[config.mk]
export PLATFORM = asap7
export DESIGN_NAME = calc_sequencer_flat
export DESIGN_NICKNAME = d
export VERILOG_FILES = /design/src/rtl/calc_sequencer_if.sv /design/src/rtl/calc_sequencer.sv /design/src/flat_wrapper.sv
export SDC_FILE = /design/constraint.sdc
export NUM_CORES = 1
export LEC_CHECK = 0
export BUFFER_PORTS_ARGS = -buffer_cell BUFx2_ASAP7_75t_R
export CAP_MARGIN = 20
export CELL_PAD_IN_SITES_DETAIL_PLACEMENT = 1
export CELL_PAD_IN_SITES_GLOBAL_PLACEMENT = 2
export CORE_AREA = 1.2 1.2 18 18.2
export CORNER = TC
export DETAILED_ROUTE_END_ITERATION = 6
export DIE_AREA = 0 0 19.2 19.4
export GPL_TIMING_DRIVEN = 0
export PLACE_DENSITY = 0.88
export REMOVE_ABC_BUFFERS = 1
export SLEW_MARGIN = 20
export SYNTH_ARGS = -nofsm -noshare
export SYNTH_HDL_FRONTEND = slang
export SYNTH_SLANG_ARGS = --single-unit
[constraint.sdc]
# times in ps, capacitances in fF
create_clock -name clk -period 1320 [get_ports clk]
set_input_delay 198 -clock clk [delete_from_list [all_inputs] [get_ports clk]]
set_output_delay 198 -clock clk [all_outputs]
set_load 1 [all_outputs]
[src/rtl/calc_sequencer_if.sv]
// Token, ALU and display signals of the calculator sequencer.
// The slave modport is the sequencer's view; master is the surrounding logic.
interface calc_sequencer_if #(parameter int WIDTH = 16);
  logic [4:0]       i_data;
  logic             i_valid;
  logic             o_ready;
  logic             o_alu_start;
  logic [1:0]       o_alu_op;
  logic [WIDTH-1:0] o_alu_a;
  logic [WIDTH-1:0] o_alu_b;
  logic             i_alu_done;
  logic [WIDTH-1:0] i_alu_result;
  logic             i_alu_err;
  logic [WIDTH-1:0] o_display;
  logic             o_error;
  logic             o_busy;

  modport slave (
    input  i_data, i_valid, i_alu_done, i_alu_result, i_alu_err,
    output o_ready, o_alu_start, o_alu_op, o_alu_a, o_alu_b,
           o_display, o_error, o_busy
  );

  modport master (
    output i_data, i_valid, i_alu_done, i_alu_result, i_alu_err,
    input  o_ready, o_alu_start, o_alu_op, o_alu_a, o_alu_b,
           o_display, o_error, o_busy
  );
endinterface

[src/rtl/calc_sequencer.sv]
// Calculator control FSM: operand entry, operator latching and ALU sequencing.
// Optional macro CALC_CHAIN_OPS_EN: an operator typed after B executes the pending op.
//
// state   | meaning
// A_ENTRY | entering left operand A
// OP_WAIT | operator latched, waiting for first digit of B
// B_ENTRY | entering right operand B
// EXEC    | ALU operation in flight (start pulse on first cycle)
// RESULT  | result shown, A holds it
// ERROR   | ALU reported an error; only AC leaves
module calc_sequencer #(
  parameter int WIDTH = 16
) (
  input logic             clk,
  input logic             rst_n,
  calc_sequencer_if.slave bus
);

  typedef enum logic [2:0] {
    A_ENTRY, OP_WAIT, B_ENTRY, EXEC, RESULT, ERROR
  } state_t;

  state_t           state_q, state_d;
  logic [WIDTH-1:0] a_q, a_d;
  logic [WIDTH-1:0] b_q, b_d;
  logic [1:0]       op_q, op_d;
  logic [WIDTH-1:0] disp_q, disp_d;
  logic             err_q, err_d;
  logic             first_q, first_d;
`ifdef CALC_CHAIN_OPS_EN
  logic             chain_q, chain_d;
  logic [1:0]       chain_op_q, chain_op_d;
`endif

  logic [4:0]       tok;
  logic             accept;
  logic             is_digit, is_op, is_ac, is_eq;
  logic [1:0]       tok_op;
  logic [WIDTH-1:0] digit_w;
  logic [WIDTH-1:0] a_next, b_next;

  // Overflowing digits are dropped silently, leaving the operand untouched.
  function automatic logic [WIDTH-1:0] append_digit(input logic [WIDTH-1:0] acc,
                                                    input logic [3:0] d);
    logic [WIDTH+3:0] ext;
    ext = (WIDTH+4)'(acc) * (WIDTH+4)'(10) + (WIDTH+4)'(d);
    if (ext[WIDTH+3:WIDTH] != 4'd0) return acc;
    return ext[WIDTH-1:0];
  endfunction

  always_comb begin
    tok      = bus.i_data;
    accept   = bus.i_valid && (state_q != EXEC);
    is_digit = tok < 5'd10;
    is_op    = (tok >= 5'd17) && (tok <= 5'd20);
    is_ac    = tok == 5'd16;
    is_eq    = tok == 5'd21;
    tok_op   = 2'(tok - 5'd17);
    digit_w  = WIDTH'(tok[3:0]);
    a_next   = append_digit(a_q, tok[3:0]);
    b_next   = append_digit(b_q, tok[3:0]);
  end

  always_comb begin
    state_d = state_q;
    a_d     = a_q;
    b_d     = b_q;
    op_d    = op_q;
    disp_d  = disp_q;
    err_d   = err_q;
    first_d = 1'b0;
`ifdef CALC_CHAIN_OPS_EN
    chain_d    = chain_q;
    chain_op_d = chain_op_q;
`endif
    if (accept && is_ac) begin
      state_d = A_ENTRY;
      a_d     = '0;
      b_d     = '0;
      op_d    = 2'd0;
      disp_d  = '0;
      err_d   = 1'b0;
    end else begin
      case (state_q)
        A_ENTRY: begin
          if (accept && is_digit) begin
            a_d    = a_next;
            disp_d = a_next;
          end else if (accept && is_op) begin
            op_d    = tok_op;
            state_d = OP_WAIT;
          end
        end
        OP_WAIT: begin
          if (accept && is_digit) begin
            b_d     = digit_w;
            disp_d  = digit_w;
            state_d = B_ENTRY;
          end else if (accept && is_op) begin
            op_d = tok_op;
          end else if (accept && is_eq) begin
            b_d     = a_q;
            state_d = EXEC;
            first_d = 1'b1;
          end
        end
        B_ENTRY: begin
          if (accept && is_digit) begin
            b_d    = b_next;
            disp_d = b_next;
          end else if (accept && is_eq) begin
            state_d = EXEC;
            first_d = 1'b1;
          end
`ifdef CALC_CHAIN_OPS_EN
          else if (accept && is_op) begin
            chain_d    = 1'b1;
            chain_op_d = tok_op;
            state_d    = EXEC;
            first_d    = 1'b1;
          end
`endif
        end
        EXEC: begin
          // Done in the start cycle cannot belong to this request.
          if (!first_q && bus.i_alu_done) begin
            if (bus.i_alu_err) begin
              err_d   = 1'b1;
              disp_d  = '0;
              state_d = ERROR;
            end else begin
              a_d     = bus.i_alu_result;
              disp_d  = bus.i_alu_result;
              state_d = RESULT;
`ifdef CALC_CHAIN_OPS_EN
              if (chain_q) begin
                op_d    = chain_op_q;
                state_d = OP_WAIT;
              end
`endif
            end
`ifdef CALC_CHAIN_OPS_EN
            chain_d = 1'b0;
`endif
          end
        end
        RESULT: begin
          if (accept && is_digit) begin
            a_d     = digit_w;
            disp_d  = digit_w;
            state_d = A_ENTRY;
          end else if (accept && is_op) begin
            op_d    = tok_op;
            state_d = OP_WAIT;
          end
        end
        ERROR: ;
        default: state_d = A_ENTRY;
      endcase
    end
  end

  always_ff @(posedge clk) begin
    if (!rst_n) begin
      state_q <= A_ENTRY;
      a_q     <= '0;
      b_q     <= '0;
      op_q    <= 2'd0;
      disp_q  <= '0;
      err_q   <= 1'b0;
      first_q <= 1'b0;
`ifdef CALC_CHAIN_OPS_EN
      chain_q    <= 1'b0;
      chain_op_q <= 2'd0;
`endif
    end else begin
      state_q <= state_d;
      a_q     <= a_d;
      b_q     <= b_d;
      op_q    <= op_d;
      disp_q  <= disp_d;
      err_q   <= err_d;
      first_q <= first_d;
`ifdef CALC_CHAIN_OPS_EN
      chain_q    <= chain_d;
      chain_op_q <= chain_op_d;
`endif
    end
  end

  assign bus.o_ready     = state_q != EXEC;
  assign bus.o_busy      = state_q == EXEC;
  assign bus.o_alu_start = first_q;
  assign bus.o_alu_op    = op_q;
  assign bus.o_alu_a     = a_q;
  assign bus.o_alu_b     = b_q;
  assign bus.o_display   = disp_q;
  assign bus.o_error     = err_q;

endmodule

[src/flat_wrapper.sv]
// flat-port wrapper written by rule: the top's interface ports become plain ports
module calc_sequencer_flat 
#(
  parameter int WIDTH = 16
)
  (clk, rst_n, bus_i_data, bus_i_valid, bus_i_alu_done, bus_i_alu_result, bus_i_alu_err, bus_o_ready, bus_o_alu_start, bus_o_alu_op, bus_o_alu_a, bus_o_alu_b, bus_o_display, bus_o_error, bus_o_busy);
  calc_sequencer_if #(.WIDTH(WIDTH)) bus_i ();
  input logic clk;
  input logic rst_n;
  input wire logic [$bits(bus_i.i_data)-1:0] bus_i_data;
  input wire logic [$bits(bus_i.i_valid)-1:0] bus_i_valid;
  input wire logic [$bits(bus_i.i_alu_done)-1:0] bus_i_alu_done;
  input wire logic [$bits(bus_i.i_alu_result)-1:0] bus_i_alu_result;
  input wire logic [$bits(bus_i.i_alu_err)-1:0] bus_i_alu_err;
  output wire logic [$bits(bus_i.o_ready)-1:0] bus_o_ready;
  output wire logic [$bits(bus_i.o_alu_start)-1:0] bus_o_alu_start;
  output wire logic [$bits(bus_i.o_alu_op)-1:0] bus_o_alu_op;
  output wire logic [$bits(bus_i.o_alu_a)-1:0] bus_o_alu_a;
  output wire logic [$bits(bus_i.o_alu_b)-1:0] bus_o_alu_b;
  output wire logic [$bits(bus_i.o_display)-1:0] bus_o_display;
  output wire logic [$bits(bus_i.o_error)-1:0] bus_o_error;
  output wire logic [$bits(bus_i.o_busy)-1:0] bus_o_busy;
  assign bus_i.i_data = bus_i_data;
  assign bus_i.i_valid = bus_i_valid;
  assign bus_i.i_alu_done = bus_i_alu_done;
  assign bus_i.i_alu_result = bus_i_alu_result;
  assign bus_i.i_alu_err = bus_i_alu_err;
  assign bus_o_ready = bus_i.o_ready;
  assign bus_o_alu_start = bus_i.o_alu_start;
  assign bus_o_alu_op = bus_i.o_alu_op;
  assign bus_o_alu_a = bus_i.o_alu_a;
  assign bus_o_alu_b = bus_i.o_alu_b;
  assign bus_o_display = bus_i.o_display;
  assign bus_o_error = bus_i.o_error;
  assign bus_o_busy = bus_i.o_busy;
  calc_sequencer #(.WIDTH(WIDTH)) u_core (.clk(clk), .rst_n(rst_n), .bus(bus_i));
endmodule
Yosys cells after proc, flatten, opt, wreduce, memory -nomap -nowiden
Index checks and enable logic that the tools add are counted.

Add/sub/neg operators: 3. Multiply operators: 2. $lt $le $gt $ge: 3. Equality and inequality tests: 18. Mux-type cells: 34. Bitwise operators: 3. Reductions and logical operators: 23.

Operator list (count): $mux W16 (14); $pmux W16 S4 (1); $pmux W16 S3 (1); $add A20 B4 Y20 (2); $mul A16 B3 Y19 const B (2); $pmux W16 S2 (1); $mux W3 (8); $pmux W3 S6 (1); $reduce_and A5 Y1 (3); $reduce_bool A4 Y1 (3); $eq A5 B5 Y1 const B (2); $ne A2 B1 Y1 const B (5); $logic_and A1 B1 Y1 (7); $mux W1 (7); $eq A3 B2 Y1 const B (2); $eq A3 B3 Y1 const B (2); $ne A2 B2 Y1 const B (3); $ne A3 B2 Y1 const B (2); $reduce_and A3 Y1 (2); $ge A5 B5 Y1 const B (1); $le A5 B5 Y1 const B (1); $lt A5 B4 Y1 const B (1); $reduce_and A4 Y1 (1); $reduce_or A2 Y1 (2); other kinds (10) (12).

Bits in registers: 55. Output and inout bits: 54. Logic and storage cells: 93.

Depth between registers and ports, before layout
Gate-level depths: netlist of the first run.

Depth in word-level cells: 7. Mapped depth: 19. Mapped depth without buffers: 15.

Worst setup path before layout of the first run
No wires, ideal clock.

Kind: input to register. From: input port bus_i_data[1]. To: register u_core.b_q[2] (netlist: u_core.bus.o_alu_b[2]). Setup time: 20.5 ps. Arrival time: 655.1 ps. Setup slack: 644.4 ps. Stages: 15. Path buffers: 2. Cells stage by stage: BUFx2 AND2x2 FAx1 INVx1 FAx1 OR3x1 OR2x2 OR3x1 OR5x1 OR5x1 OR4x1 BUFx3 AND3x1 AO211x2 AOI221x1.

Cells in the longest elaborated chain, start to end: 6. Elaborated cells between the ends (all ways): 22. Classes of those cells: add/sub: 1; order compare: 3; eq/ne: 5; mux: 5; reduce/logical: 8.

RTL lines: start: declaration (line flat_wrapper.sv:10) `input wire logic [$bits(bus_i.i_data)-1:0] bus_i_data;`; $add A20 B4 Y20 (line calc_sequencer.sv:46) `ext = (WIDTH+4)'(acc) * (WIDTH+4)'(10) + (WIDTH+4)'(d);`; $reduce_bool A4 Y1 (line calc_sequencer.sv:47) `if (ext[WIDTH+3:WIDTH] != 4'd0) return acc;`; $mux W1 (line calc_sequencer.sv:47); $mux W16 (line calc_sequencer.sv:48) `return ext[WIDTH-1:0];`; $mux W16 (line calc_sequencer.sv:108) `if (accept && is_digit) begin`; $pmux W16 S2 (line calc_sequencer.sv:84) `case (state_q)`; end signal: assignment (line calc_sequencer.sv:167) `b_q <= '0;`; end signal: assignment (line calc_sequencer.sv:179) `b_q <= b_d;`; end: declaration (line calc_sequencer.sv:25) `logic [WIDTH-1:0] b_q, b_d;`.

Several ways; a longest one is shown, not always the timed one. The select of a mux whose other input is x is not followed. A chain may end at the register's enable or synchronous reset.

Worst setup path in the final report of the first run
From: register u_core.a_q[3] (netlist: u_core.bus.o_alu_a[3]). To: register u_core.disp_q[4] (netlist: u_core.bus.o_display[4]).

Cells in the longest elaborated chain, start to end: 7.

RTL lines: start: declaration (line calc_sequencer.sv:24) `logic [WIDTH-1:0] a_q, a_d;`; start signal: assignment (line calc_sequencer.sv:166) `a_q <= '0;`; start signal: assignment (line calc_sequencer.sv:178) `a_q <= a_d;`; $mul A16 B3 Y19 (*) (line calc_sequencer.sv:46); $add A20 B4 Y20 (*) (line calc_sequencer.sv:46); $reduce_bool A4 Y1 (line calc_sequencer.sv:47); $mux W1 (line calc_sequencer.sv:47); $mux W16 (*) (line calc_sequencer.sv:48); $mux W16 (*) (line calc_sequencer.sv:86) `if (accept && is_digit) begin`; $pmux W16 S4 (*) (line calc_sequencer.sv:84); end signal: assignment (line calc_sequencer.sv:181) `disp_q <= disp_d;`; end: declaration (line calc_sequencer.sv:27) `logic [WIDTH-1:0] disp_q, disp_d;`.

Mark *: on every way between the ends. The rest lies on a longest branch, timed or not. The select of a mux whose other input is x is not followed.

==> results.toml, run 1 <==
[grt]
overflow = 0
grt_pass1_wl_um = 4640
grt_pass1_vias = 9028
grt_max_degree = 38
gr-usage-all-layers = 0.0940

[floorplan]
ios = 80
rows = 62
start_util = 0.424
core_area_um2 = 280
die_h_um = 19.4
chipWidth_um = 19.2
die-area_um2 = 372

[place]
portBuffers = 79
dpl.hpwl_um = 2350
place_congestion = 0.568

[synthesis]
syn_avg_cell_area_um2 = 0.116
synth_top_area_share = 0.135
synth.top_cells.by_count = "INVx1, AO21x1, BUFx2, NAND2x1, AND3x1"
synth.top_cells.by_area = "DFFHQNx1, XNOR2x2, AO21x1"
yosysTopAreaCell = "DFFHQNx1"
yosys_warnings = 1
synth_cell_type_count = 43
synth-seq-area-share = 0.135
syn_area_um2 = 119
yosysMostFrequentCell = "INVx1"
ys_seq_elements = 55
ys.flop_type = "DFFHQNx1"
postSynth.asyncResetShare = 0
syn_inst = 1024

[status]
status = "finished, final reports clean"

[sta]
finalCritPeriodShare = 0.556
slew_violations = 0
whs_ps = 61.9
tightestPinTransition_ps = 208
skew_ps = 5.63
min_period_ps = 734
hold_violations = 0
maxSlewHeadroom = 0.350
fmax_mhz = 1360
final.setup.tns_ps = 0
rsz0062_at_grt = "false"
report.final.setup_viol = 0

[worst_hold_path]
min_path_type = "reg -> reg"
worstHoldPathCells = 1

[clock_tree]
cts_hold_buf = 0
numCtsBuffers = 5
tritoncts = "done"
clock-root-buffer = "BUFx4"
clockBufferDepth = 2
clock-sinks = 55
clkTransAtPathRegs_ps = 34
clk_latency_ps = 62
cts_setup_buffers = 0
cts-resized-gates = 0
cts.htree.levels = 2

[route]
drt-pass1-iter-count = 4
drt_first_iter_violations = 257
totalWireLength_um = 2970
vias = 9542
drc = 0
detail-route-antenna-nets = 0
via_per_inst = 8.26
wl_per_cell_um = 2.57

[critical_path]
r2r.worst_path.cells = 15
cp_max_fo = 15
cp.required_ps = 1374
regToRegSetupSlack_ps = 586
path_depth = 15
r2r_end = "u_core.bus.o_display[4]"
critPathBufInv = 1
crit_slowest_cell = "DFFHQNx1"
crit_path_start = "u_core.bus.o_alu_a[3]"
cp-endpoint = "u_core.bus.o_display[4]"
crit_arrival_ps = 788
r2r_start = "u_core.bus.o_alu_a[3]"
crit_path_end_kind = "flop"
crit_path_cell_trace = "XNOR2x2 -> OR2x2 -> INVx1 -> FAx1 -> XOR2x2 -> XNOR2x1 -> XNOR2x1 -> OR4x1 -> AO211x2 -> AO221x1 -> OR3x1 -> OR4x1 -> NAND2x1 -> OA211x2 -> OA31x2"
crit_type = "reg -> reg"
crit_family = "simple AND/OR/NAND/NOR gates"
max_stage_delay_ps = 116
start_kind = "flop"

[final_layout]
syn_to_final_growth_pct = 3.50
nets = 1064
diodes = 0
drive_gt1_frac = 0.393

[power]
p_leak_uw = 0.119
ir_drop_uv = 710
power_density_nw_per_um2 = 1330

[flow_run]
max_cap_viol_count = 0
-- cell type report --
type	count	area (µm²)
inverter	89	3.91
clock buffer	7	0.831
sequential	55	16.0
timing repair buffer	81	6.05
fill	1917	157
tap	124	3.62
multi-input combinational	798	92.5
clock inverter	1	0.0729
-- worst min path at each step --
| stage | startpoint | endpoint | slack [ps] |
|---|---|---|---|
| detailed placement | u_core.bus.o_display[1] | u_core.bus.o_display[1] | 62 |
| CTS | u_core.bus.o_display[1] | u_core.bus.o_display[1] | 62 |
| finish | u_core.bus.o_display[1] | u_core.bus.o_display[1] | 62 |
| global route | u_core.bus.o_display[1] | u_core.bus.o_display[1] | 65 |
| global placement | u_core.bus.o_display[1] | u_core.bus.o_display[1] | 63 |
| floorplan | u_core.bus.o_display[2] | u_core.bus.o_display[2] | 59 |
-- cells in the final DEF, fill, tap and decap left out, drive strengths merged, types with 2 or more instances in the layout --
master,count
MAJ,13
OA21,54
AOI211,8
OAI21,41
OA211,51
AO21,74
AO222,2
AO22,9
NOR3,11
OR2,22
NAND3,3
AND4,26
OR4,19
AOI221,10
BUF,88
AO31,12
FA,8
INV,90
AND5,7
OA31,17
NOR2,34
XNOR2,49
AO32,6
OR3,53
DFFHQN,55
AO211,6
AOI21,25
OR5,4
AOI22,3
NAND2,62
AND2,57
XOR2,34
AO221,15
AND3,60
-- cells by family after synthesis --
| logic type | after synthesis | synth area share |
|---|---|---|
| compound gates | 336 | 0.357 |
| fa+ha+maj | 21 | 0.0281 |
| simple gates | 358 | 0.281 |
| xor+xnor | 83 | 0.113 |
| flops | 55 | 0.135 |
| buf+inv | 171 | 0.0869 |
-- metrics by stage --
stage,instance area [µm²],util,std cells,setup slack [ps],total power [µW]
3_5_place_dp,122,0.436,1147,578,137
4_1_cts,123,0.439,1155,587,164
5_1_grt,123,0.439,1155,560,169
3_3_place_gp,122,0.435,1145,579,137
2_1_floorplan,112,-,942,649,124
6_report,123,0.439,1155,586,164
-- where the power goes --
group | total [µW] | internal [µW] | switching (µW)
clock network | 28.7 | 11.8 | 16.8
logic | 74.1 | 38.3 | 35.7
registers | 61.1 | 52.9 | 8.14
-- sequential cells by signal, summed over array words and instances, names as in the netlist --
signal and cells:
u_core.bus.o_alu_a 16, u_core.bus.o_error 1, u_core.bus.o_alu_start 1, u_core.bus.o_display 16
u_core.state_q 3, u_core.bus.o_alu_op 2, u_core.bus.o_alu_b 16
-- metal layers --
layer / routed length, µm / global-route usage / part of all wire
M3: 1520 / 0.203 / 0.51
M7: 0 / 0 / 0
M6: 0 / 0 / 0
M5: 71 / 0.0176 / 0.024
M2: 1190 / 0.220 / 0.40
M4: 190 / 0.00966 / 0.064
-- worst register-to-register path, stage delays in order (launching register included) --
cell	delay (ps)
DFFHQNx1	116
XNOR2x2	57
OR2x2	24
INVx1	12
FAx1	37
XOR2x2	41
XNOR2x1	24
XNOR2x1	29
OR4x1	61
AO211x2	37
AO221x1	50
OR3x1	45
OR4x1	73
NAND2x1	50
OA211x2	45
OA31x2	26
(Power assumes the default switching activity.)
==> run 2: changes to the inputs <==
--- a/config.mk
+++ b/config.mk
@@ -5,16 +5,17 @@
 export SDC_FILE = /design/constraint.sdc
 export NUM_CORES = 1
 export LEC_CHECK = 0
+export ABC_AREA = 1
 export BUFFER_PORTS_ARGS = -buffer_cell BUFx2_ASAP7_75t_R
 export CAP_MARGIN = 20
 export CELL_PAD_IN_SITES_DETAIL_PLACEMENT = 1
 export CELL_PAD_IN_SITES_GLOBAL_PLACEMENT = 2
-export CORE_AREA = 1.2 1.2 18 18.2
+export CORE_AREA = 1.2 1.2 19 19.2
 export CORNER = TC
 export DETAILED_ROUTE_END_ITERATION = 6
-export DIE_AREA = 0 0 19.2 19.4
+export DIE_AREA = 0 0 20.2 20.4
 export GPL_TIMING_DRIVEN = 0
-export PLACE_DENSITY = 0.88
+export PLACE_DENSITY = 0.77
 export REMOVE_ABC_BUFFERS = 1
 export SLEW_MARGIN = 20
 export SYNTH_ARGS = -nofsm -noshare
==> constraint.sdc (replaced) <==
# times in ps, capacitances in fF
create_clock -name clk -period 600 [get_ports clk]
set_input_delay 90 -clock clk [delete_from_list [all_inputs] [get_ports clk]]
set_output_delay 90 -clock clk [all_outputs]
set_load 1 [all_outputs]
==> run 2 against run 1 <==
Against the previous run:
- clock skew up 0.66 ps
- synthesized cell count down 5.8%
- setup slack worse by 550 ps
- critical path depth decreased by 5
- via count down 21%
- synthesized area shrank 11%
- design area down 8.6%
- largest cell class unchanged
- largest power group unchanged
- highest routed layer unchanged
==> results.toml, run 2 <==
[synthesis]
ys.flop_type = "DFFHQNx1"
postSynth.asyncResetShare = 0
yosysMostFrequentCell = "NAND2x1"
synth_top_area_share = 0.152
yosysTopAreaCell = "DFFHQNx1"
ys_seq_elements = 55
syn_inst = 965
synth.top_cells.by_area = "DFFHQNx1, NAND2x1, AOI21x1"
synth-seq-area-share = 0.152
syn_area_um2 = 105
yosys_warnings = 1
synth_cell_type_count = 37
synth.top_cells.by_count = "NAND2x1, INVx1, AOI21x1, AO21x1, NOR2x1"
syn_avg_cell_area_um2 = 0.109

[route]
wl_m3_um = 1150
drc = 0
vias = 7526
via_per_inst = 6.62
dr_wl_m4_um = 78
totalWireLength_um = 2340
drt-pass1-iter-count = 2
wl_per_cell_um = 2.06
wl_m2_um = 1050
drt_first_iter_violations = 119
detail-route-antenna-nets = 0

[status]
status = "finished, final reports clean"

[final_layout]
final-seq-area_um2 = 16.1
nets = 1038
multiInputGateArea_um2 = 77.8
finalNonFillerCells = 1137
final_common_cell = "NAND2x1"
syn_to_final_growth_pct = 6.67
num-fill-cells = 2039
layout_common_cells = "NAND2x1, INVx1, AOI21x1, BUFx2, AO21x1"
diodes = 0
drive_gt1_frac = 0.296

[sta]
skew_ps = 6.29
report.final.setup_viol = 0
min_period_ps = 560
slew_violations = 0
finalCritPeriodShare = 0.933
fmax_mhz = 1790
tightestPinTransition_ps = 209
hold_violations = 0
rsz0062_at_grt = "false"
maxSlewHeadroom = 0.345
whs_ps = 49.6

[grt]
grt_pass1_vias = 7414
gr-usage-all-layers = 0.0698
overflow = 0
grt_max_degree = 25
grt_pass1_wl_um = 3750

[place]
place_congestion = 0.527
portBuffers = 79
dpl.cell_count = 1120
dpl.hpwl_um = 1930

[floorplan]
rows = 66
die_h_um = 20.4
ios = 80
die-area_um2 = 412
core_area_um2 = 316
start_util = 0.334
chipWidth_um = 20.2

[worst_hold_path]
min_from = "bus_i_alu_result[1]"
hold_end = "u_core.bus.o_alu_a[1]"
min_path_type = "in -> reg"
worstHoldPathCells = 3

[critical_path]
regToRegSetupSlack_ps = 40
r2r_start = "u_core.state_q[0]"
cp_max_fo = 20
crit_type = "reg -> reg"
max_stage_delay_ps = 93
cp.required_ps = 647
crit_path_cell_trace = "INVx1 -> AND3x1 -> NOR2x1 -> AND2x2 -> INVx1 -> AO21x1 -> NOR2x1 -> INVx1 -> NOR2x1 -> AOI21x1"
r2r.worst_path.cells = 10
start_kind = "flop"
crit_slowest_cell = "INVx1"
crit_arrival_ps = 607
crit_path_end_kind = "flop"
r2r_end = "u_core.bus.o_alu_b[2]"

[clock_tree]
clock-sinks = 55
clkTransAtPathRegs_ps = 34
numCtsBuffers = 5
tritoncts = "done"
clk_latency_ps = 63
clockBufferDepth = 2
cts.htree.levels = 2
clock-root-buffer = "BUFx4"

[power]
ir_drop_uv = 1100
power_density_nw_per_um2 = 5000
p_leak_uw = 0.101

[flow_run]
max_cap_viol_count = 0
==> run 2: per-stage QoR <==
stage               TNS (ps)  utilization  setup slack [ps]  power, µW  cell area, µm²
floorplan                  0            -              12.9        445             101
global route               0        0.356              3.11        588             112
detailed placement     -2699        0.350             -85.5        498             110
CTS                        0        0.353              3.79        560             112
global placement       -2599        0.349             -82.4        497             110
finish                     0        0.356              40.2        562             112
==> run 2: cells by family after synthesis <==
family	share of synthesized area
xor gates and xnor gates	0.147
AOI/OAI and AO/OA	0.280
DFF	0.152
adders and majority gates	0.0155
buffers and inverters	0.110
and+or+nand+nor	0.295
==> run 2: metal layers <==
metal  global-route usage  vias up  part of all wire
M4                0.00743       58             0.033
M2                  0.168     4171              0.45
M1                      -     3105                 -
M6                      0        0                 0
M7                      0        -                 0
M3                  0.146      192              0.49
M5                 0.0148        0             0.028
==> run 2: worst max-delay path, delay by kind of cell, from the launching register on <==
kind | cells | cell delay, ps
simple gates | 5 | 262
flops | 1 | 79
buf+inv | 3 | 154
compound gates | 2 | 41
==> run 2: repair_timing <==
action                                 in CTS  in global routing
pin swaps                                   0                  3
hold buffers                                0                  0
endpoints found under the hold margin       0                  0
gates resized for setup                     1                  3
setup buffers                               2                  7
setup endpoints to repair                  39                 39
==> run 2: worst max-delay path by stage <==
stage	from	to	slack (ps)	cells past startpoint
5_1_grt	u_core.state_q[0]	u_core.bus.o_alu_b[2]	3	10
3_3_place_gp	bus_i_data[1]	u_core.bus.o_alu_b[1]	-82	20
6_report	u_core.state_q[0]	u_core.bus.o_alu_b[2]	40	10
3_5_place_dp	bus_i_data[1]	u_core.bus.o_alu_b[1]	-86	20
4_1_cts	u_core.bus.o_alu_b[3]	u_core.bus.o_display[1]	4	18
2_1_floorplan	bus_i_data[1]	u_core.bus.o_alu_b[0]	13	19
==> run 2: report_power, final <==
| group | switching (µW) | internal, µW |
|---|---|---|
| combinational | 193 | 150 |
| clock | 36.6 | 26.0 |
| sequential | 25.5 | 131 |
==> run 2: area by class of cell <==
class	instances	share of cell area
clock buffers	7	0.00739
clock inverters	1	0.000649
inverters	151	0.0605
multi-input cells	702	0.692
flip-flops and latches	55	0.143
well taps	132	0.0343
repair buffers	89	0.0624
==> run 3: changes to the inputs <==
--- a/config.mk
+++ b/config.mk
@@ -7,7 +7,6 @@
 export LEC_CHECK = 0
 export ABC_AREA = 1
 export BUFFER_PORTS_ARGS = -buffer_cell BUFx2_ASAP7_75t_R
-export CAP_MARGIN = 20
 export CELL_PAD_IN_SITES_DETAIL_PLACEMENT = 1
 export CELL_PAD_IN_SITES_GLOBAL_PLACEMENT = 2
 export CORE_AREA = 1.2 1.2 19 19.2
@@ -16,7 +15,6 @@
 export DIE_AREA = 0 0 20.2 20.4
 export GPL_TIMING_DRIVEN = 0
 export PLACE_DENSITY = 0.77
-export REMOVE_ABC_BUFFERS = 1
 export SLEW_MARGIN = 20
 export SYNTH_ARGS = -nofsm -noshare
 export SYNTH_HDL_FRONTEND = slang
==> run 3 against run 2 <==
Against the previous run:
- core utilization grew 1.1 points
- fmax shrank 0.46%
- clock power grew 7.8%
- non-clock buffer count grew 47
- die area is the same
- largest power group unchanged
==> results.toml, run 3 (synthesis gave the netlist of run 2 again) <==
[power]
p_clk_frac = 0.117
switchingPower_uw = 259
pwr-share-comb = 0.639
p_int_uw = 317
switching_share = 0.450
power_density_nw_per_um2 = 4970
ir_drop_uv = 1970
sequentialPowerShare = 0.244
total_power_uw = 577
p_leak_uw = 0.108

[route]
vias = 7730
via_per_inst = 6.54
totalWireLength_um = 2530
wl_per_cell_um = 2.14
drt-pass1-iter-count = 3
drc = 0
drt_first_iter_violations = 58
detail-route-antenna-nets = 0

[clock_tree]
cts_setup_buffers = 0
cts-resized-gates = 0
numCtsBuffers = 5
clock-root-buffer = "BUFx4"
clkTransAtPathRegs_ps = 32
clock-sinks = 55
clk_latency_ps = 62
clockBufferDepth = 2
cts.htree.levels = 2
cts_hold_buf = 0
tritoncts = "done"

[place]
portBuffers = 77
place_congestion = 0.547
dpl.hpwl_um = 2170

[floorplan]
die-area_um2 = 412
start_util = 0.334
core_area_um2 = 316
ios = 80
die_h_um = 20.4
rows = 66
chipWidth_um = 20.2

[final_layout]
final-seq-area_um2 = 16.0
syn_to_final_growth_pct = 10.0
num-fill-cells = 2085
nets = 1085
post-route-util = 0.367
layout_common_cells = "NAND2x1, INVx1, BUFx2, AOI21x1, AO21x1"
final_common_cell = "NAND2x1"
diodes = 0
drive_gt1_frac = 0.321
multiInputGateArea_um2 = 77.8

[grt]
overflow = 0
grt_pass1_vias = 7657
busiest_layer = "M2"
grt_max_degree = 16
gr-usage-m4 = 0.00847
m3_usage = 0.162
gr-usage-all-layers = 0.0751
grt_pass1_wl_um = 3960
use_m2 = 0.174

[sta]
fmax_mhz = 1780
tightestPinTransition_ps = 96.9
finalCritPeriodShare = 0.937
min_period_ps = 562
slew_violations = 0
maxSlewHeadroom = 0.697
report.final.setup_viol = 0
hold_violations = 0
skew_ps = 5.25
rsz0062_at_grt = "false"

[critical_path]
critPathBufInv = 2
crit_slowest_cell = "DFFHQNx1"
cp_max_fo = 10
start_kind = "flop"
critPathMostFrequentCell = "NAND2x1"
crit_path_end_kind = "flop"
crit_arrival_ps = 610
max_stage_delay_ps = 83
crit_family = "simple AND/OR/NAND/NOR gates"
cp.required_ps = 648
crit_type = "reg -> reg"
crit_path_cell_trace = "XOR2x1 -> AND2x4 -> FAx1 -> INVx1 -> NAND2x1 -> NOR2x1 -> OAI21x1 -> NOR2x2 -> NAND2x2 -> NOR3x2 -> NAND2x1 -> NAND2x1 -> NOR2x2 -> OAI21x1 -> BUFx6f -> AOI21x1 -> NAND2x1 -> AOI21x1"

[flow_run]
max_cap_viol_count = 0

[status]
status = "finished, final reports clean"

[synthesis]
syn-num-nets = 999

[worst_hold_path]
min_path_type = "in -> reg"
[run 3: worst min-delay path, stage by stage]
cell	delay, ps
BUFx2	17
AOI221x1	13
AOI21x1	11
[run 3: power by group through the flow]
stage / clock, µW / sequential, µW / combinational (µW)
after floorplan: 0 / 143 / 318
after global placement: 0 / 146 / 370
after detailed placement: 0 / 146 / 371
after global routing: 71.7 / 142 / 390
after CTS: 69.0 / 141 / 372
final: 67.5 / 141 / 369
[run 3: per-stage QoR]
step	setup slack, ps	TNS, ps	instances	hold WS [ps]	instance area (µm²)
after CTS	19.3	0	1180	49.4	116
final	37.7	0	1182	50.9	116
after floorplan	29.5	0	965	64.4	105
after global routing	10.7	0	1182	49.1	116
after detailed placement	-30.2	-681	1174	66.8	115
after global placement	-27.5	-591	1174	66.7	115
[run 3: layout make-up]
cell class	count	share of cell area
Timing Repair Buffer	79	0.0499
Sequential cell	55	0.138
Inverter	151	0.0582
Buffer	57	0.0415
Tap cell	132	0.0332
Clock buffer	6	0.00817
Multi-Input combinational cell	702	0.671
[run 3: path summary, 6_finish.rpt]
path	start	end	slack, ps	depth (start not counted)
worst min register to register	u_core.bus.o_display[12]	u_core.bus.o_display[12]	66	2
worst min-delay path	bus_i_alu_result[0]	u_core.bus.o_alu_a[0]	51	3
worst max-delay path	u_core.bus.o_alu_b[1]	u_core.bus.o_alu_b[11]	38	18
worst max register to register	u_core.bus.o_alu_b[1]	u_core.bus.o_alu_b[11]	38	18
[run 3: per-layer routing]
layer / vias to the layer above / wire length (µm) / share of wire
M1: 3197 / - / -
M2: 4265 / 1080 / 0.43
M3: 209 / 1280 / 0.51
M4: 59 / 94 / 0.037
M5: 0 / 75 / 0.030
M6: 0 / 0 / 0
M7: - / 0 / 0
